The PDK used here is IHP SG13G2 with a modified .lib file: the timing, capacitance and power values were changed, while the .lef, .gds and wire RC files are unchanged. All results below are for the modified .lib, and differ from what the original PDK gives.

$ cat src/rtl/axi_prepend.sv
// axi_prepend: AXI-stream header inserter. It places up to DATA_WIDTH header
// bytes ahead of each packet's payload and realigns the payload across beat
// boundaries. When the packet grows past its last input beat, one extra
// residue beat is emitted. Output is a single register stage.
module axi_prepend #(
    parameter int DATA_WIDTH = 8,
    parameter int LEN_WIDTH  = 4
) (
    input  logic                    clk,
    input  logic                    rst_n,
    input  logic [DATA_WIDTH*8-1:0] s_tdata,
    input  logic [DATA_WIDTH-1:0]   s_tkeep,
    input  logic                    s_tlast,
    input  logic                    s_tvalid,
    output logic                    s_tready,
    output logic [DATA_WIDTH*8-1:0] m_tdata,
    output logic [DATA_WIDTH-1:0]   m_tkeep,
    output logic                    m_tlast,
    output logic                    m_tvalid,
    input  logic                    m_tready,
    input  logic [DATA_WIDTH*8-1:0] hdr_data,
    input  logic [LEN_WIDTH-1:0]    hdr_len
);

    localparam int DW = DATA_WIDTH;
    localparam int BW = DATA_WIDTH * 8;
    // Byte counts reach 2*DW (full header plus full last beat).
    localparam int CW = $clog2(2 * DATA_WIDTH + 1);

    typedef enum logic [1:0] {SOP, BODY, FLUSH} state_t;

    // Low n bits set; n >= DW gives all ones.
    function automatic logic [DW-1:0] keep_mask(input logic [CW-1:0] n);
        logic [DW-1:0] m;
        for (int i = 0; i < DW; i++) m[i] = (i < int'(n));
        return m;
    endfunction

    // Expand a per-byte enable into a per-bit data mask.
    function automatic logic [BW-1:0] byte_mask(input logic [DW-1:0] k);
        logic [BW-1:0] m;
        for (int i = 0; i < DW; i++) m[8*i +: 8] = {8{k[i]}};
        return m;
    endfunction

    function automatic logic [CW-1:0] popcount(input logic [DW-1:0] k);
        logic [CW-1:0] c;
        c = '0;
        for (int i = 0; i < DW; i++) c = c + {{(CW-1){1'b0}}, k[i]};
        return c;
    endfunction

    state_t          state_q, state_d;
    logic [CW-1:0]   len_q, len_d;      // header length latched at SOP
    logic [CW-1:0]   flush_q, flush_d;  // valid residue bytes for the FLUSH beat
    logic [BW-1:0]   res_q, res_d;      // payload bytes pushed past the current beat
    logic            mv_d, ml_d;
    logic [BW-1:0]   md_d;
    logic [DW-1:0]   mk_d;

    logic            load;
    logic            accept;
    logic [CW-1:0]   sop_len;
    logic [CW-1:0]   cur_len;
    logic [CW-1:0]   rem_len;
    logic [CW-1:0]   total;
    logic [BW-1:0]   in_data;
    logic [BW-1:0]   head;
    logic [BW-1:0]   beat;
    logic [BW-1:0]   residue;

    // Output slot is free when empty or being drained this cycle.
    assign load     = !m_tvalid || m_tready;
    assign s_tready = (state_q != FLUSH) && load;
    assign accept   = s_tvalid && s_tready;

    assign sop_len  = (hdr_len > LEN_WIDTH'(DATA_WIDTH)) ? CW'(DATA_WIDTH) : CW'(hdr_len);
    assign cur_len  = (state_q == SOP) ? sop_len : len_q;
    assign rem_len  = CW'(DATA_WIDTH) - cur_len;
    assign total    = cur_len + popcount(s_tkeep);

    // Bytes outside tkeep are cleared so they never leak into the output.
    assign in_data  = s_tdata & byte_mask(s_tkeep);
    assign head     = (state_q == SOP) ? (hdr_data & byte_mask(keep_mask(sop_len))) : res_q;
    assign beat     = head | (in_data << {cur_len, 3'b000});
    assign residue  = in_data >> {rem_len, 3'b000};

    // Next-state and output-register load decisions.
    always_comb begin
        // NOTE: every signal gets a default first so no path leaves one unassigned and infers a latch.
        state_d = state_q;
        len_d   = len_q;
        flush_d = flush_q;
        res_d   = res_q;
        mv_d    = m_tvalid;
        md_d    = m_tdata;
        mk_d    = m_tkeep;
        ml_d    = m_tlast;

        if (load) mv_d = 1'b0;

        if (state_q == FLUSH) begin
            if (load) begin
                mv_d    = 1'b1;
                md_d    = res_q;
                mk_d    = keep_mask(flush_q);
                ml_d    = 1'b1;
                state_d = SOP;
            end
        end else if (accept) begin
            len_d = cur_len;
            res_d = residue;
            mv_d  = 1'b1;
            md_d  = beat;
            mk_d  = '1;
            ml_d  = 1'b0;
            if (!s_tlast) begin
                state_d = BODY;
            end else if (total <= CW'(DATA_WIDTH)) begin
                mk_d    = keep_mask(total);
                ml_d    = 1'b1;
                state_d = SOP;
            end else begin
                flush_d = total - CW'(DATA_WIDTH);
                state_d = FLUSH;
            end
        end
    end

    // State, residue and output register.
    always_ff @(posedge clk or negedge rst_n) begin
        // NOTE: the residue datapath is reset too, so outputs and FLUSH content are deterministic after reset.
        if (!rst_n) begin
            state_q  <= SOP;
            len_q    <= '0;
            flush_q  <= '0;
            res_q    <= '0;
            m_tvalid <= 1'b0;
            m_tdata  <= '0;
            m_tkeep  <= '0;
            m_tlast  <= 1'b0;
        end else begin
            // NOTE: non-blocking assignments so every register samples pre-edge values.
            state_q  <= state_d;
            len_q    <= len_d;
            flush_q  <= flush_d;
            res_q    <= res_d;
            m_tvalid <= mv_d;
            m_tdata  <= md_d;
            m_tkeep  <= mk_d;
            m_tlast  <= ml_d;
        end
    end

endmodule

$ cat config.mk
export PLATFORM = ihp-sg13g2
export DESIGN_NAME = axi_prepend
export DESIGN_NICKNAME = d
export VERILOG_FILES = /design/src/rtl/axi_prepend.sv
export SDC_FILE = /design/constraint.sdc
export NUM_CORES = 1
export LEC_CHECK = 0
export BUFFER_PORTS_ARGS = -buffer_cell sg13g2_buf_2
export CAP_MARGIN = 20
export CORE_MARGIN = 20
export CORE_UTILIZATION = 63
export CTS_CLUSTER_DIAMETER = 40
export CTS_CLUSTER_SIZE = 6
export DETAILED_ROUTE_END_ITERATION = 7
export GPL_ROUTABILITY_DRIVEN = 0
export LIB_FILES = /design/modified/sg13g2_stdcell_typ_1p20V_25C.lib
export PLACE_DENSITY_LB_ADDON = 0.05
export SLEW_MARGIN = 30
export SYNTH_ARGS = -nofsm -noshare
export SYNTH_HDL_FRONTEND = slang
export SYNTH_SLANG_ARGS = --single-unit
$ cat constraint.sdc
create_clock -name clk -period 3.8 [get_ports clk]
set_clock_uncertainty 0.05 [all_clocks]
set_input_delay 0.19 -clock clk [delete_from_list [all_inputs] [get_ports clk]]
set_output_delay 0.19 -clock clk [all_outputs]
set_load 0.01 [all_outputs]
$ cat ihp-sg13g2_excerpts/config.mk
# Excerpt of ihp-sg13g2/config.mk
# A value set with ?= is a default, which the design's own settings replace.
export DONT_USE_CELLS += \
sg13g2_lgcp_1 \
sg13g2_sighold \
sg13g2_slgcp_1 \
sg13g2_dfrbp_2
export MIN_ROUTING_LAYER    ?= Metal2
export MAX_ROUTING_LAYER    ?= Metal5
$ cat ihp-sg13g2_excerpts/tech.lef
# Excerpt of ihp-sg13g2/lef/sg13g2_tech.lef
LAYER Metal2
  TYPE ROUTING ;
  DIRECTION VERTICAL ;
  PITCH 0.48 ;
  WIDTH 0.20 ;
END Metal2
LAYER Metal3
  TYPE ROUTING ;
  DIRECTION HORIZONTAL ;
  PITCH 0.42 ;
  WIDTH 0.20 ;
END Metal3
LAYER Metal4
  TYPE ROUTING ;
  DIRECTION VERTICAL ;
  PITCH 0.48 ;
  WIDTH 0.20 ;
END Metal4
LAYER Metal5
  TYPE ROUTING ;
  DIRECTION HORIZONTAL ;
  PITCH 0.42 ;
  WIDTH 0.20 ;
END Metal5
# Excerpt of ihp-sg13g2/lef/sg13g2_stdcell.lef
SITE CoreSite
  CLASS CORE ;
  SIZE 0.48 BY 3.78 ;
END CoreSite
$ cat ihp-sg13g2_excerpts/setRC.tcl
# Excerpt of ihp-sg13g2/setRC.tcl
# kohm/um and pF/um, for estimates until the routed wires are extracted.
set_layer_rc -layer Metal2 -resistance 2.53519E-03 -capacitance 1.69121E-04
set_layer_rc -layer Metal3 -resistance 1.54329E-03 -capacitance 1.82832E-04
set_layer_rc -layer Metal4 -resistance 6.31424E-04 -capacitance 1.66454E-04
set_layer_rc -layer Metal5 -resistance 6.84051E-04 -capacitance 8.57431E-05
set_wire_rc -signal -resistance 2.07259E-03 -capacitance 1.73072E-04
set_wire_rc -clock -resistance 2.48603E-03 -capacitance 1.44812E-04
$ cat ihp-sg13g2_excerpts/modified/cells.lib
/* modified .lib (not the original values) */
/* Excerpt of the modified library that the flow read. Cells: for some kinds of gate, the type with
   the most instances after synthesis of the first run. It also covers part of the worst setup path
   after synthesis of the first run. Delay tables are given for some arcs of that path, cut to the
   rows and columns near its slews and loads. Where several tables fit an arc's edges, the slowest
   sets its delay; tables that set no delay on this path are left out. Further tables are examples,
   with their first few index points only. Other cells, attributes and tables are omitted. */
/* /design/modified/sg13g2_stdcell_typ_1p20V_25C.lib (modified) */
library (sg13g2_stdcell_typ_1p20V_25C) {
  delay_model : table_lookup;
  capacitive_load_unit (1,pf);
  leakage_power_unit : "1pW";
  time_unit : "1ns";
  voltage_unit : "1V";
  nom_voltage : 1.2;
  power_lut_template (POWER_7x7ds1) {
    variable_1 : input_transition_time;
    variable_2 : total_output_net_capacitance;
  }
  lu_table_template (TIMING_DELAY_7x7ds1) {
    variable_1 : input_net_transition;
    variable_2 : total_output_net_capacitance;
  }
  power_lut_template (passive_POWER_7x1ds1) {
    variable_1 : input_transition_time;
  }
  cell (sg13g2_a21oi_1) {
    area : 9.072;
    cell_leakage_power : 141.951;
    pin (Y) {
      direction : "output";
      function : "!((A1*A2)+B1)";
      max_capacitance : 0.3;
    }
    pin (A1) {
      direction : "input";
      capacitance : 0.00349615;
    }
    pin (A2) {
      direction : "input";
      capacitance : 0.00353741;
    }
    pin (B1) {
      direction : "input";
      capacitance : 0.00333882;
    }
  }
  cell (sg13g2_a221oi_1) {
    area : 14.5152;
    pin (Y) {
      direction : "output";
      function : "!((A1*A2)+(B1*B2)+C1)";
      max_capacitance : 0.3;
      timing () {
        related_pin : "A1";
        timing_sense : negative_unate;
        timing_type : combinational;
        when : "(A2 * B1 * !B2 * !C1)";
        cell_rise (TIMING_DELAY_7x7ds1) {
          index_1 ("0.0186, 0.0966");
          index_2 ("0.001, 0.0234, 0.039");
          values ( \
            "0.096111, 0.276615, 0.400429", \
            "0.121623, 0.30402, 0.428142" \
          );
        }
      }
    }
    pin (A1) {
      direction : "input";
      capacitance : 0.0034412;
    }
    pin (A2) {
      direction : "input";
      capacitance : 0.00348287;
    }
    pin (B1) {
      direction : "input";
      capacitance : 0.00339245;
    }
    pin (B2) {
      direction : "input";
      capacitance : 0.00350388;
    }
    pin (C1) {
      direction : "input";
      capacitance : 0.00331284;
    }
  }
  cell (sg13g2_and2_1) {
    area : 9.072;
    cell_leakage_power : 101.831;
    pin (X) {
      direction : "output";
      function : "(A*B)";
      max_capacitance : 0.3;
      timing () {
        related_pin : "A";
        timing_sense : positive_unate;
        timing_type : combinational;
        cell_rise (TIMING_DELAY_7x7ds1) {
          index_1 ("0.0186, 0.0966");
          index_2 ("0.001, 0.0234");
          values ( \
            "0.0682864, 0.139134", \
            "0.101442, 0.173292" \
          );
        }
      }
    }
    pin (A) {
      direction : "input";
      capacitance : 0.00345788;
    }
    pin (B) {
      direction : "input";
      capacitance : 0.00344912;
    }
  }
  cell (sg13g2_buf_1) {
    area : 7.2576;
    cell_leakage_power : 140.103;
    pin (X) {
      direction : "output";
      function : "A";
      max_capacitance : 0.3;
    }
    pin (A) {
      direction : "input";
      capacitance : 0.00312348;
    }
  }
  cell (sg13g2_buf_4) {
    area : 14.5152;
    pin (X) {
      direction : "output";
      function : "A";
      max_capacitance : 1.2;
      timing () {
        related_pin : "A";
        timing_sense : positive_unate;
        timing_type : combinational;
        cell_rise (TIMING_DELAY_7x7ds1) {
          index_1 ("0.0186, 0.0966");
          index_2 ("0.001, 0.0936");
          values ( \
            "0.0559815, 0.115713", \
            "0.088924, 0.14959" \
          );
        }
      }
    }
    pin (A) {
      direction : "input";
      capacitance : 0.00510897;
    }
  }
  cell (sg13g2_dfrbpq_1) {
    area : 48.9888;
    cell_leakage_power : 541.147;
    pin (Q) {
      direction : "output";
      function : "IQ";
      max_capacitance : 0.3;
      timing () {
        related_pin : "CLK";
        timing_sense : non_unate;
        timing_type : rising_edge;
        cell_fall (TIMING_DELAY_7x7ds1) {
          index_1 ("0.0186, 0.0966");
          index_2 ("0.001, 0.0234");
          values ( \
            "0.154285, 0.209118", \
            "0.191894, 0.246853" \
          );
        }
      }
    }
    pin (CLK) {
      direction : "input";
      capacitance : 0.00362828;
      internal_power () {
        rise_power (passive_POWER_7x1ds1) {
          index_1 ("0.0186, 0.0966");
          values ( \
            "0.0124829, 0.0120464" \
          );
        }
      }
    }
    pin (D) {
      direction : "input";
      capacitance : 0.0018597;
    }
    pin (RESET_B) {
      direction : "input";
      capacitance : 0.00666352;
    }
    ff (IQ,IQN) {
      clear : "RESET_B'";
      clocked_on : "CLK";
      next_state : "D";
    }
  }
  cell (sg13g2_inv_1) {
    area : 5.4432;
    cell_leakage_power : 38.432;
    pin (Y) {
      direction : "output";
      function : "!(A)";
      max_capacitance : 0.3;
      timing () {
        related_pin : "A";
        timing_sense : negative_unate;
        timing_type : combinational;
        cell_rise (TIMING_DELAY_7x7ds1) {
          index_1 ("0.0186, 0.0966");
          index_2 ("0.001, 0.0234");
          values ( \
            "0.0180969, 0.0747093", \
            "0.0350534, 0.112094" \
          );
        }
      }
    }
    pin (A) {
      direction : "input";
      capacitance : 0.00401443;
    }
  }
  cell (sg13g2_mux2_1) {
    area : 18.144;
    cell_leakage_power : 211.852;
    pin (X) {
      direction : "output";
      function : "(!S*A0)+(S*A1)";
      max_capacitance : 0.3;
      timing () {
        related_pin : "S";
        timing_sense : positive_unate;
        timing_type : combinational;
        when : "(!A0 * A1)";
        cell_fall (TIMING_DELAY_7x7ds1) {
          index_1 ("0.0186, 0.0966");
          index_2 ("0.001, 0.0234");
          values ( \
            "0.0616917, 0.0992387", \
            "0.0790704, 0.116747" \
          );
        }
      }
    }
    pin (A0) {
      direction : "input";
      capacitance : 0.00380935;
    }
    pin (A1) {
      direction : "input";
      capacitance : 0.00395192;
    }
    pin (S) {
      direction : "input";
      capacitance : 0.00691892;
    }
  }
  cell (sg13g2_nand2_1) {
    area : 7.2576;
    cell_leakage_power : 60.9342;
    pin (Y) {
      direction : "output";
      function : "!(A*B)";
      max_capacitance : 0.3;
      internal_power () {
        related_pin : "B";
        rise_power (POWER_7x7ds1) {
          index_1 ("0.0186, 0.0966");
          index_2 ("0.001, 0.0234");
          values ( \
            "0.00201406, 0.00216639", \
            "0.00185655, 0.00202584" \
          );
        }
      }
    }
    pin (A) {
      direction : "input";
      capacitance : 0.00406916;
    }
    pin (B) {
      direction : "input";
      capacitance : 0.00419915;
    }
  }
  cell (sg13g2_nand2b_1) {
    area : 9.072;
    pin (Y) {
      direction : "output";
      function : "!(!A_N*B)";
      max_capacitance : 0.3;
      timing () {
        related_pin : "A_N";
        timing_sense : positive_unate;
        timing_type : combinational;
        cell_rise (TIMING_DELAY_7x7ds1) {
          index_1 ("0.0966, 0.174, 0.3294");
          index_2 ("0.001, 0.0234");
          values ( \
            "0.0657896, 0.116643", \
            "0.0819857, 0.133305", \
            "0.104807, 0.157851" \
          );
        }
      }
    }
    pin (A_N) {
      direction : "input";
      capacitance : 0.00316147;
    }
    pin (B) {
      direction : "input";
      capacitance : 0.00426577;
    }
  }
  cell (sg13g2_nor2_1) {
    area : 7.2576;
    cell_leakage_power : 89.5574;
    pin (Y) {
      direction : "output";
      function : "!(A+B)";
      max_capacitance : 0.3;
    }
    pin (A) {
      direction : "input";
      capacitance : 0.00301027;
    }
    pin (B) {
      direction : "input";
      capacitance : 0.00288987;
    }
  }
  cell (sg13g2_nor2_2) {
    area : 10.8864;
    pin (Y) {
      direction : "output";
      function : "!(A+B)";
      max_capacitance : 0.3;
      timing () {
        related_pin : "B";
        timing_sense : negative_unate;
        timing_type : combinational;
        cell_rise (TIMING_DELAY_7x7ds1) {
          index_1 ("0.0186, 0.0966");
          index_2 ("0.001, 0.0234");
          values ( \
            "0.0310609, 0.0993172", \
            "0.0515849, 0.133242" \
          );
        }
      }
    }
    pin (A) {
      direction : "input";
      capacitance : 0.00574529;
    }
    pin (B) {
      direction : "input";
      capacitance : 0.00554828;
    }
  }
  cell (sg13g2_o21ai_1) {
    area : 9.072;
    cell_leakage_power : 101.312;
    pin (Y) {
      direction : "output";
      function : "!((A1+A2)*B1)";
      max_capacitance : 0.3;
      timing () {
        related_pin : "A1";
        timing_sense : negative_unate;
        timing_type : combinational;
        cell_fall (TIMING_DELAY_7x7ds1) {
          index_1 ("0.0966, 0.174, 0.3294");
          index_2 ("0.001, 0.0234");
          values ( \
            "0.0549092, 0.132416", \
            "0.0674145, 0.154724", \
            "0.0836025, 0.190912" \
          );
        }
      }
      internal_power () {
        related_pin : "B1";
        rise_power (POWER_7x7ds1) {
          index_1 ("0.0186, 0.0966");
          index_2 ("0.001, 0.0234");
          values ( \
            "0.00167436, 0.0021821", \
            "0.00152273, 0.00194875" \
          );
        }
      }
    }
    pin (A1) {
      direction : "input";
      capacitance : 0.00384357;
    }
    pin (A2) {
      direction : "input";
      capacitance : 0.00380828;
    }
    pin (B1) {
      direction : "input";
      capacitance : 0.00365898;
    }
  }
  cell (sg13g2_or2_1) {
    area : 9.072;
    cell_leakage_power : 137.874;
    pin (X) {
      direction : "output";
      function : "(A+B)";
      max_capacitance : 0.3;
      timing () {
        related_pin : "A";
        timing_sense : positive_unate;
        timing_type : combinational;
        cell_rise (TIMING_DELAY_7x7ds1) {
          index_1 ("0.0186, 0.0966");
          index_2 ("0.001, 0.0234, 0.039");
          values ( \
            "0.038893, 0.0844153, 0.114384", \
            "0.064536, 0.110419, 0.140425" \
          );
        }
      }
    }
    pin (A) {
      direction : "input";
      capacitance : 0.00318469;
    }
    pin (B) {
      direction : "input";
      capacitance : 0.00296328;
    }
  }
  cell (sg13g2_xnor2_1) {
    area : 14.5152;
    cell_leakage_power : 194.767;
    pin (Y) {
      direction : "output";
      function : "!(A^B)";
      max_capacitance : 0.3;
      timing () {
        related_pin : "A";
        timing_sense : non_unate;
        timing_type : combinational;
        cell_rise (TIMING_DELAY_7x7ds1) {
          index_1 ("0.0186, 0.0966, 0.174");
          index_2 ("0.001, 0.0234, 0.039");
          values ( \
            "0.0342695, 0.117441, 0.174099", \
            "0.0516208, 0.137707, 0.194594", \
            "0.0623997, 0.155211, 0.212589" \
          );
        }
      }
    }
    pin (A) {
      direction : "input";
      capacitance : 0.00607153;
    }
    pin (B) {
      direction : "input";
      capacitance : 0.00549537;
    }
  }
}
(results with the modified .lib)
# == The excerpt's cells in the synthesized netlist of the first run ==
# synth_cells_by_type
lib_cell,count,total_area_um2
o21ai_1,251,2277.1
nand2_1,195,1415.2
dfrbpq_1,150,7348.3
a21oi_1,146,1324.5
buf_1,117,849.1
nor2_1,76,551.6
mux2_1,69,1251.9
a221oi_1,52,754.8
and2_1,48,435.5
inv_1,44,239.5
nand2b_1,28,254.0
or2_1,21,190.5
xnor2_1,15,217.7
buf_4,6,87.1
nor2_2,2,21.8
other types (19),316,3407.5
total,1536,20626.1

# == Worst setup path after synthesis of the first run, arc by arc ==
# OpenSTA, ideal clock, no wires.
# synth_launch
path_kind,register to register
launch_clock_arrival_ns,0.0000
# synth_arcs
lib_cell,pins,edges,input_transition_ns,load_cap_pF,cell_delay_ns
dfrbpq_1,CLK -> Q,rise -> fall,0.0000,0.0116,0.1713
buf_8,A -> X,fall -> fall,0.0450,0.0253,0.0665
nor2_2,B -> Y,fall -> rise,0.0205,0.0206,0.0915
mux2_2,S -> X,rise -> fall,0.1030,0.0138,0.1238
buf_4,A -> X,fall -> fall,0.0302,0.0364,0.0732
mux2_1,S -> X,fall -> fall,0.0335,0.0091,0.0786
nor4_2,A -> Y,fall -> rise,0.0299,0.0137,0.1909
a21oi_2,A1 -> Y,rise -> fall,0.1765,0.0130,0.1041
nor4_1,B -> Y,fall -> rise,0.0739,0.0040,0.1640
o21ai_1,A1 -> Y,rise -> fall,0.1311,0.0101,0.0937
a221oi_1,A1 -> Y,fall -> rise,0.0660,0.0062,0.1535
nand2b_1,A_N -> Y,rise -> rise,0.1323,0.0053,0.0831
buf_4,A -> X,rise -> rise,0.0349,0.0350,0.0849
a21o_1,A2 -> X,rise -> rise,0.0410,0.0018,0.0872
# synth_path_end
t_arrival_ns,1.5662
t_required_ns,3.6334
setup_slack_ns,2.0672

(results with the modified .lib)
==> results of run 1 <==
[logic make-up after synthesis]
group	synth area share
AO/OA/AOI/OAI	0.2928
XOR/XNOR	0.01196
buffers and inverters	0.06897
flip-flops	0.3563
multiplexers	0.06166
AND/OR/NAND/NOR	0.2084
[area by class of cell]
| type | instances | area, µm² |
|---|---|---|
| clock buffer | 49 | 1504 |
| fill | 1464 | 7515 |
| clock inverter | 10 | 54.43 |
| sequential | 150 | 7348 |
| timing repair buffer | 420 | 3544 |
| multi-input combinational | 1195 | 11860 |
| inverter | 44 | 239.5 |
[cell usage after synthesis, drive strengths merged]
library cell  count
nand3            82
nor3             19
or3               5
nor4             11
buf             147
xnor2            15
nor2b            11
or4               1
or2              21
nand2           196
a21oi           148
mux2             70
nand4             4
nand3b            1
o21ai           251
xor2              2
dfrbpq          150
a22oi            95
and3              8
a21o             49
a221oi           52
nand2b           28
and2             48
nor2             78
inv              44
[worst reg2reg max path, delay by kind of cell (launching register included)]
family | cells | stage delay [ns]
buffers and inverters | 4 | 0.64
XOR/XNOR | 1 | 0.16
AND/OR/NAND/NOR | 3 | 0.57
flip-flops | 1 | 0.22
AO/OA/AOI/OAI | 6 | 0.71
[state kept, by name (all words and copies together), names as in the netlist]
signal / count
m_tvalid: 1
m_tdata: 64
res_q: 64
len_q: 5
m_tkeep: 8
flush_q: 5
m_tlast: 1
state_q: 2
[layer usage]
metal   vias to the layer above  GRT usage  share of wire
Metal1                     6291          -              -
Metal4                      124    0.01509           0.12
Metal3                     1181     0.3030           0.46
Metal2                     6473     0.4078           0.40
Metal5                        -   0.007174          0.023
[timing repair]
| action | in CTS | in global routing |
|---|---|---|
| endpoints found under the setup margin | 0 | 0 |
| hold buffers | 10 | 0 |
| endpoints found under the hold margin | 10 | 0 |
[power groups by stage]
stage	logic, W	registers (W)	clock network, W
after floorplan	0.00322	0.00369	0
after global placement	0.00462	0.00372	0
after detailed placement	0.00470	0.00373	0
after CTS	0.00475	0.00372	0.00219
after global routing	0.00519	0.00377	0.00227
final	0.00491	0.00372	0.00220
[through the flow]
stage	std cells	area [µm²]	util	worst slack (ns)
after floorplan	1536	20630	-	2.067
after CTS	1868	24550	0.7656	1.450
after detailed placement	1799	22830	0.7119	1.451
final	1868	24550	0.7656	1.334
after global placement	1799	22830	0.7119	1.601
after global routing	1868	24550	0.7656	1.238
[worst max-delay path by stage]
stage	start	endpoint	slack, ns	cells after the start
floorplan	state_q[0]$_DFFE_PN0P_	flush_q[4]$_DFFE_PN0P_	2.07	13
CTS	state_q[0]$_DFFE_PN0P_	res_q[11]$_DFFE_PN0P_	1.45	14
global placement	state_q[0]$_DFFE_PN0P_	res_q[5]$_DFFE_PN0P_	1.60	14
finish	state_q[0]$_DFFE_PN0P_	res_q[11]$_DFFE_PN0P_	1.33	14
detailed placement	state_q[0]$_DFFE_PN0P_	res_q[11]$_DFFE_PN0P_	1.45	14
global route	state_q[0]$_DFFE_PN0P_	res_q[11]$_DFFE_PN0P_	1.24	14
==> impl_metrics.json, run 1 <==
{
  "crit_fanout": 8,
  "insertion_delay_ns": 0.33,
  "syn_nets": 1681,
  "hp-class": "input pin to asynchronous set/reset pin",
  "yosysTopAreaCellShare": 0.3563,
  "r2r-end": "res_q[11]$_DFFE_PN0P_",
  "wl_metal4_um": 8054,
  "core-area_um2": 32060,
  "yosys_warnings": 1,
  "p_int_w": 0.006666,
  "syn_avg_cell_area_um2": 13.43,
  "power.share.switching": 0.3845,
  "tap_cells": 0,
  "final-hold-violation-count": 0,
  "path_clk_slew_ns": 0.02,
  "areaGrowthSynthToFinish_pct": 19.00,
  "cts_setup_buffers": 0,
  "violations": "fanout limit",
  "tns_ns": 0,
  "antenna_found_initial": 0,
  "drv_slew": 0,
  "status": "finished, violations left",
  "cap_violations": 0,
  "power_density_nw_per_um2": 441.2,
  "dr.pass1.iters": 5,
  "grt_pass1_vias": 13210,
  "dpl.hpwl_um": 55490,
  "wl_per_cell_um": 36.43,
  "seq_area_frac_synth": 0.3563,
  "clockPowerShare": 0.203,
  "dr.first_iter.drc_count": 1600,
  "die_area_um2": 48820,
  "antenna_cells": 0,
  "start_util": 0.6434,
  "pin_count": 220,
  "worstMarginPinSlew_ns": 0.5893,
  "syn-cell-area_um2": 20630,
  "fin_crit_ns": 2.466,
  "path_cells": "buf_1, nor2_2, and2_1, a21o_1, o21ai_1, xnor2_1, buf_1, buf_1, buf_1, a21oi_1, a22oi_1, nor2_1, a21oi_1, o21ai_1",
  "crit_buf_inv": 4,
  "synth_area_leaders": "dfrbpq_1 (36%), o21ai_1 (11%), nand2_1 (6.9%)",
  "fin_nets": 2005,
  "path_delay_family": "compound AO/OA/AOI/OAI gates",
  "setup_viol": 0,
  "htreeDepth": 5,
  "cts_tree": "built",
  "irDropWorstVdd_v": 0.009755,
  "cts_sinks": 150,
  "cts_made_buffers": 49,
  "wl_metal3_um": 31450,
  "slowest_delay_ns": 0.29,
  "period_share": 0.6488,
  "grt_pass1_wl_um": 98040,
  "ff2ff_path_depth": 14,
  "fanout_violations": 1,
  "grt_usage": 0.1804,
  "grt_max_degree": 17,
  "io_buffers": 219,
  "share_comb_of_total_power": 0.453,
  "path_class": "register to register",
  "mostFrequentLayoutCell": "o21ai_1",
  "r2r_slack_ns": 1.33,
  "start_kind": "register",
  "rsz0062_at_grt": "false",
  "cts_buffer_depth": 3,
  "routed_wl_um": 68060,
  "cp_common_cell": "buf_1",
  "syn_inst": 1536,
  "synth_seq_cells": 150,
  "slew_headroom": 0.7650,
  "wl_metal2_um": 26970,
  "layout_common_cells": "o21ai_1 (251), buf_2 (219), nand2_1 (195)",
  "grt_overflow": 0,
  "cts-resized-gates": 0,
  "whs_ns": 0.02628,
  "row_count": 47,
  "via_count": 14070,
  "die_y_um": 221.0,
  "cpMaxStageDelayCell": "and2_1",
  "required_ns": 3.96,
  "synth_top_cell_by_area": "dfrbpq_1",
  "drt-vias-per-instance": 7.532,
  "p_total_w": 0.01083,
  "ant_nets": 0,
  "power.share.sequential": 0.344,
  "drive_gt1_frac": 0.1499,
  "clockRootBuffer": "buf_8",
  "route.detailed.drc": 0,
  "max_freq_mhz": 405.6,
  "netSwitchingPower_w": 0.004165,
  "die_w_um": 221.0,
  "endpoint_kind": "register",
  "synth_cell_types": 34,
  "leakage_nw": 643.7,
  "arrival_ns": 2.62,
  "r2r-start": "state_q[0]$_DFFE_PN0P_"
}
(Power assumes the default switching activity.)
==> run 2: changes to the inputs <==
- ABC_AREA: default -> 1
- CORE_UTILIZATION: 63 -> 53
- clock period: 3.8 -> 2.2 ns (I/O delays scaled with it)
(results with the modified .lib)
==> run 2 against run 1 <==
Effect of this change:
- critical path type unchanged
- highest routed layer unchanged
- global-route usage down 1.4 points
- routed wire length up 5.9%
- sequential power is 68% higher
- register-to-register slack got worse by 1.3 ns
- largest power group unchanged
- the flow finishes with violations (hold timing, fanout limit)
- clock power up 74%
- count of clock-buffer cells in the layout stayed put
- largest cell class unchanged
==> impl_metrics.json, run 2 <==
{
  "cpMaxStageDelayCell": "nand2_1",
  "syn_inst": 1677,
  "drive_gt1_frac": 0.1404,
  "setup_viol": 0,
  "yosys_warnings": 1,
  "irDropWorstVdd_v": 0.02079,
  "cts_tree": "built",
  "die_w_um": 235.7,
  "route.detailed.drc": 0,
  "slowest_delay_ns": 0.26,
  "power_density_nw_per_um2": 773.1,
  "dpl.hpwl_um": 60080,
  "fin_crit_ns": 2.185,
  "fin_util": 0.6752,
  "drt-vias-per-instance": 6.794,
  "path_delay_family": "simple AND/OR/NAND/NOR gates",
  "synth_top_cell_by_area": "dfrbpq_1",
  "path_class": "register to register",
  "antenna_found_initial": 0,
  "ant_nets": 0,
  "synth_cell_types": 26,
  "via_count": 14420,
  "antenna_cells": 0,
  "grt_overflow": 0,
  "worstMarginPinSlew_ns": 0.5376,
  "areaGrowthSynthToFinish_pct": 25.23,
  "fanout_violations": 1,
  "dr.pass1.iters": 5,
  "routed_wl_um": 72050,
  "wl_metal4_um": 7820,
  "mostFrequentLayoutCell": "nand2_1",
  "crit_path_end": "res_q[7]$_DFFE_PN0P_",
  "die_area_um2": 55570,
  "crit_fanout": 7,
  "period_share": 0.9933,
  "die_y_um": 235.7,
  "syn_avg_cell_area_um2": 12.11,
  "clockRootBuffer": "buf_8",
  "insertion_delay_ns": 0.34,
  "grt_pass1_vias": 13880,
  "layout_common_cells": "nand2_1 (311), o21ai_1 (293), buf_1 (242)",
  "r2r_slack_ns": 0.01,
  "start_kind": "register",
  "whs_ns": -0.003080,
  "syn-cell-area_um2": 20300,
  "tns_ns": 0,
  "ys.flop_type": "dfrbpq_1",
  "hp-class": "input pin to register",
  "fin_nets": 2259,
  "grt_max_degree": 17,
  "path_clk_slew_ns": 0.03,
  "pin_count": 220,
  "yosysTopAreaCellShare": 0.3619,
  "path_cells": "nor2_2, inv_1, nor2_1, inv_1, o21ai_1, nor2_1, inv_2, nor2_2, nor2b_1, inv_1, nor2_2, nand2_1, o21ai_1, o21ai_1, a21oi_1, a21o_1",
  "critical_path.startpoint": "state_q[0]$_DFFE_PN0P_",
  "dr.first_iter.drc_count": 1450,
  "required_ns": 2.38,
  "status": "finished, violations left",
  "final-hold-violation-count": 1,
  "cp.depth": 16,
  "synthTopCellsByCount": "nand2_1 (311), o21ai_1 (293), inv_1 (180), nand3_1 (178), dfrbpq_1 (150)",
  "ff2ff_path_depth": 16,
  "cap_violations": 0,
  "row_count": 51,
  "drv_slew": 0,
  "wl_per_cell_um": 33.95,
  "start_util": 0.5391,
  "synth_seq_cells": 150,
  "arrival_ns": 2.36,
  "cts_sinks": 150,
  "core-area_um2": 37660,
  "syn_nets": 1822,
  "leakage_nw": 898.6,
  "cts_buffer_depth": 3,
  "r2r-start": "state_q[0]$_DFFE_PN0P_",
  "slew_headroom": 0.7856,
  "tap_cells": 0,
  "wl_metal2_um": 29370,
  "violations": "hold timing, fanout limit",
  "htreeDepth": 5,
  "seq_area_frac_synth": 0.3619,
  "endpoint_kind": "register",
  "grt_usage": 0.1662,
  "io_buffers": 219,
  "synth_area_leaders": "dfrbpq_1 (36%), o21ai_1 (13%), nand2_1 (11%)",
  "rsz0062_at_grt": "false",
  "cts_made_buffers": 49,
  "wl_metal3_um": 34200,
  "reg_top3": "m_tdata: 64 flops, res_q: 64 flops, m_tkeep: 8 flops",
  "crit_buf_inv": 4,
  "r2r-end": "res_q[7]$_DFFE_PN0P_",
  "grt_pass1_wl_um": 102700,
  "yosysMostFrequentCell": "nand2_1",
  "max_freq_mhz": 457.6
}
[run 2: cell count changes in the layout (fill, tap and decap cells not counted), moves of 20 or more]
cell           delta
a22oi_1          -33
nand3_1          +96
a221oi_1         -34
inv_1           +136
mux2_1           -62
and2_1           -48
dlygate4sd3_1    +37
buf_1            +52
a21oi_1          -52
nand2b_1         +28
nand2_1         +116
o21ai_1          +42
or2_1            -20
nand4_1          +23
[run 2: cells by family after synthesis]
logic type | share of synthesized area
simple gates | 0.2708
compound gates | 0.2427
buf+inv | 0.1047
flops | 0.3619
xor+xnor | 0.01358
mux | 0.006256
[run 2: area by class of cell]
class,count,area (µm²)
sequential,150,7348
fill,2031,12230
multi-input combinational,1205,10840
clock inverter,10,54.43
clock buffer,49,1504
inverter,186,1027
timing repair buffer,522,4658
[run 2: layer usage]
layer,share of wire,GRT usage
Metal4,0.11,0.01330
Metal2,0.41,0.3731
Metal5,0.0090,0.001881
Metal3,0.47,0.2862
[run 2: through the flow]
step / instance area [µm²] / power (W) / hold WS, ns / setup slack, ns / instances
floorplan: 20310 / 0.01211 / 0.1570 / 0.4979 / 1677
global placement: 23090 / 0.01535 / 0.2177 / 0.1581 / 2016
detailed placement: 23090 / 0.01543 / 0.2191 / 0.1103 / 2016
CTS: 25190 / 0.01930 / 0.001273 / 0.1310 / 2108
global route: 25430 / 0.02052 / 0.001858 / 0.0007441 / 2122
finish: 25430 / 0.01966 / -0.003080 / 0.01473 / 2122
[run 2: worst min-delay path by stage]
stage | start | endpoint | slack, ns | cells after the start
floorplan | rst_n | flush_q[0]$_DFFE_PN0P_ | 0.16 | 0
global placement | flush_q[4]$_DFFE_PN0P_ | flush_q[4]$_DFFE_PN0P_ | 0.22 | 2
detailed placement | m_tdata[48]$_DFFE_PN0P_ | m_tdata[48]$_DFFE_PN0P_ | 0.22 | 2
CTS | m_tready | m_tvalid$_DFF_PN0_ | 0.001 | 5
global route | hdr_data[51] | m_tdata[51]$_DFFE_PN0P_ | 0.002 | 5
finish | hdr_data[61] | m_tdata[61]$_DFFE_PN0P_ | -0.003 | 5
[run 2: tightest hold or removal path: cells and delay by family]
family	cells	cell delay [ns]
AND/OR/NAND/NOR	3	0.12
buffers and inverters	1	0.05
AO/OA/AOI/OAI	1	0.04
[run 2: power by group]
group / internal [W] / switching (W) / total, W
clock: 0.00255 / 0.00127 / 0.00382
sequential: 0.00580 / 0.000450 / 0.00625
combinational: 0.00304 / 0.00655 / 0.00959
[run 2: timing repair]
| item | in CTS | in global routing |
|---|---|---|
| hold endpoints to repair | 36 | 12 |
| setup buffers | 0 | 0 |
| endpoints found under the setup margin | 0 | 4 |
| resized for setup | 0 | 2 |
| hold buffers | 33 | 14 |
==> run 3: changes to the inputs <==
- CAP_MARGIN: 20 -> 40
- CORE_UTILIZATION: 53 -> 58
- clock period: 2.2 -> 2.1 ns (I/O delays scaled with it)
(results with the modified .lib)
==> run 3 against run 2 <==
Effect of this change:
- the flow finishes with violations (fanout limit)
- sequential power rose by 5.0%
- final cell count rose by 0.66%
- combinational power rose by 7%
- power rose by 6.0%
- critical path depth fell by 1
- via count rose by 2.8%
- global-route usage rose by 1.4 points
- clock power rose by 5%
- fmax rose by 5.3%
- sequential cell count did not move
- critical endpoint is now m_tdata[29]$_DFFE_PN0P_
==> impl_metrics.json, run 3 (synthesized netlist as in run 2, its figures left out) <==
{
  "status": "finished, violations left",
  "violations": "fanout limit",
  "row_count": 48,
  "routed_wl_um": 73090,
  "dr.pass1.iters": 5,
  "route.detailed.drc": 0,
  "areaGrowthSynthToFinish_pct": 25.90,
  "wl_metal4_um": 8438,
  "setup_viol": 0,
  "cts_buffer_depth": 3,
  "drive_gt1_frac": 0.1456,
  "cts_made_buffers": 49,
  "whs_ns": 0.02117,
  "core-area_um2": 33880,
  "mostFrequentLayoutCell": "nand2_1",
  "irDropWorstVdd_v": 0.01395,
  "layout_common_cells": "nand2_1 (310), o21ai_1 (293), buf_1 (246)",
  "fanout_violations": 1,
  "ant_nets": 0,
  "grt_pass1_vias": 13760,
  "reg_top3": "m_tdata: 64 flops, res_q: 64 flops, m_tkeep: 8 flops",
  "instances_no_fill": 2136,
  "hp-class": "input pin to register",
  "endpoint_kind": "register",
  "min_path_cells": 5,
  "tns_ns": 0,
  "worstMarginPinSlew_ns": 0.5768,
  "wl_metal3_um": 33850,
  "htreeDepth": 5,
  "insertion_delay_ns": 0.32,
  "start_kind": "register",
  "antenna_cells": 0,
  "drt-vias-per-instance": 6.937,
  "grt_usage": 0.1798,
  "fin_nets": 2273,
  "antenna_found_initial": 0,
  "final-hold-violation-count": 0,
  "via_count": 14820,
  "path_clk_slew_ns": 0.02,
  "regArea_um2": 7348,
  "period_share": 0.9886,
  "cts_tree": "built",
  "arrival_ns": 2.23,
  "die_y_um": 227.1,
  "fin_crit_ns": 2.076,
  "max_freq_mhz": 481.7,
  "ff2ff_path_depth": 15,
  "dpl.hpwl_um": 59520,
  "crit_fanout": 8,
  "grt_pass1_wl_um": 103000,
  "postLayoutCellArea_um2": 25560,
  "wl_metal2_um": 30080,
  "slew_headroom": 0.7699,
  "wl_per_cell_um": 34.22,
  "power_density_nw_per_um2": 815.4,
  "dpl_cell_area_um2": 23160,
  "cap_violations": 0,
  "die_w_um": 227.1,
  "cts_sinks": 150,
  "required_ns": 2.25,
  "io_buffers": 219,
  "drv_slew": 0,
  "fillerInstances": 1639,
  "dr.first_iter.drc_count": 1606,
  "multi_input_area_um2": 10840,
  "pin_count": 220,
  "start_util": 0.5993,
  "clockRootBuffer": "buf_8",
  "grt_max_degree": 17,
  "leakage_nw": 686.7,
  "path_class": "register to register",
  "tap_cells": 0,
  "grt_overflow": 0,
  "die_area_um2": 51580,
  "dp.cells": 2023
}
[run 3: cell types whose count changed in the layout (fill, tap and decap cells not counted), moves of 2 or more]
cell,change
buf_2,+9
a21oi_2,+2
a21oi_1,-2
buf_1,+4
[run 3: final cells by class]
cell class / instances / area share
sequential: 150 / 0.2875
multi-input combinational: 1205 / 0.4242
clock inverter: 10 / 0.002129
inverter: 186 / 0.04024
timing repair buffer: 536 / 0.1871
clock buffer: 49 / 0.05884
[run 3: power breakdown]
group / switching, W / total (W) / internal, W
clock: 0.00133 / 0.00400 / 0.00267
sequential: 0.000482 / 0.00656 / 0.00608
combinational: 0.00694 / 0.0103 / 0.00334
[run 3: routing by layer]
metal   up-vias  track usage  part of all wire
Metal1     6667            -                 -
Metal2     6855       0.4085              0.41
Metal3     1214       0.3031              0.46
Metal4       82      0.01790              0.12
Metal5        -     0.002156            0.0099
[run 3: final timing paths]
kind	start	end	slack [ns]
worst max-delay path	state_q[1]$_DFFE_PN0P_	m_tdata[29]$_DFFE_PN0P_	0.02
worst min-delay path	m_tready	m_tvalid$_DFF_PN0_	0.02
worst max register to register	state_q[1]$_DFFE_PN0P_	m_tdata[29]$_DFFE_PN0P_	0.02
worst min register to register	m_tdata[63]$_DFFE_PN0P_	m_tdata[63]$_DFFE_PN0P_	0.23
max in group asynchronous	rst_n	res_q[45]$_DFFE_PN0P_	1.02
min in group asynchronous	rst_n	m_tdata[13]$_DFFE_PN0P_	0.24
[run 3: repair_timing]
item | in CTS | in global routing
hold endpoints to repair | 35 | 13
endpoints found under the setup margin | 0 | 33
gates resized for setup | 0 | 10
hold buffers | 32 | 15
setup buffers | 0 | 7
[run 3: stage by stage]
step           utilization  setup WS (ns)  power, W
2_1_floorplan            -         0.3979   0.01268
3_3_place_gp        0.6834        0.08533   0.01604
3_5_place_dp        0.6836        0.04676   0.01618
4_1_cts             0.7450        0.03404   0.02025
5_1_grt             0.7546      -0.006887   0.02168
6_report            0.7546        0.02402   0.02084
[run 3: critical path, stage by stage (launching register included)]
cell      delay (ns)
dfrbpq_1        0.19
nor2_2          0.16
buf_1           0.14
nor2_1          0.11
inv_1           0.12
buf_4           0.13
buf_2           0.08
buf_1           0.14
buf_1           0.08
nand3_1         0.06
inv_1           0.08
o21ai_1         0.10
o21ai_1         0.12
nor2b_1         0.18
o21ai_1         0.12
a22oi_1         0.09
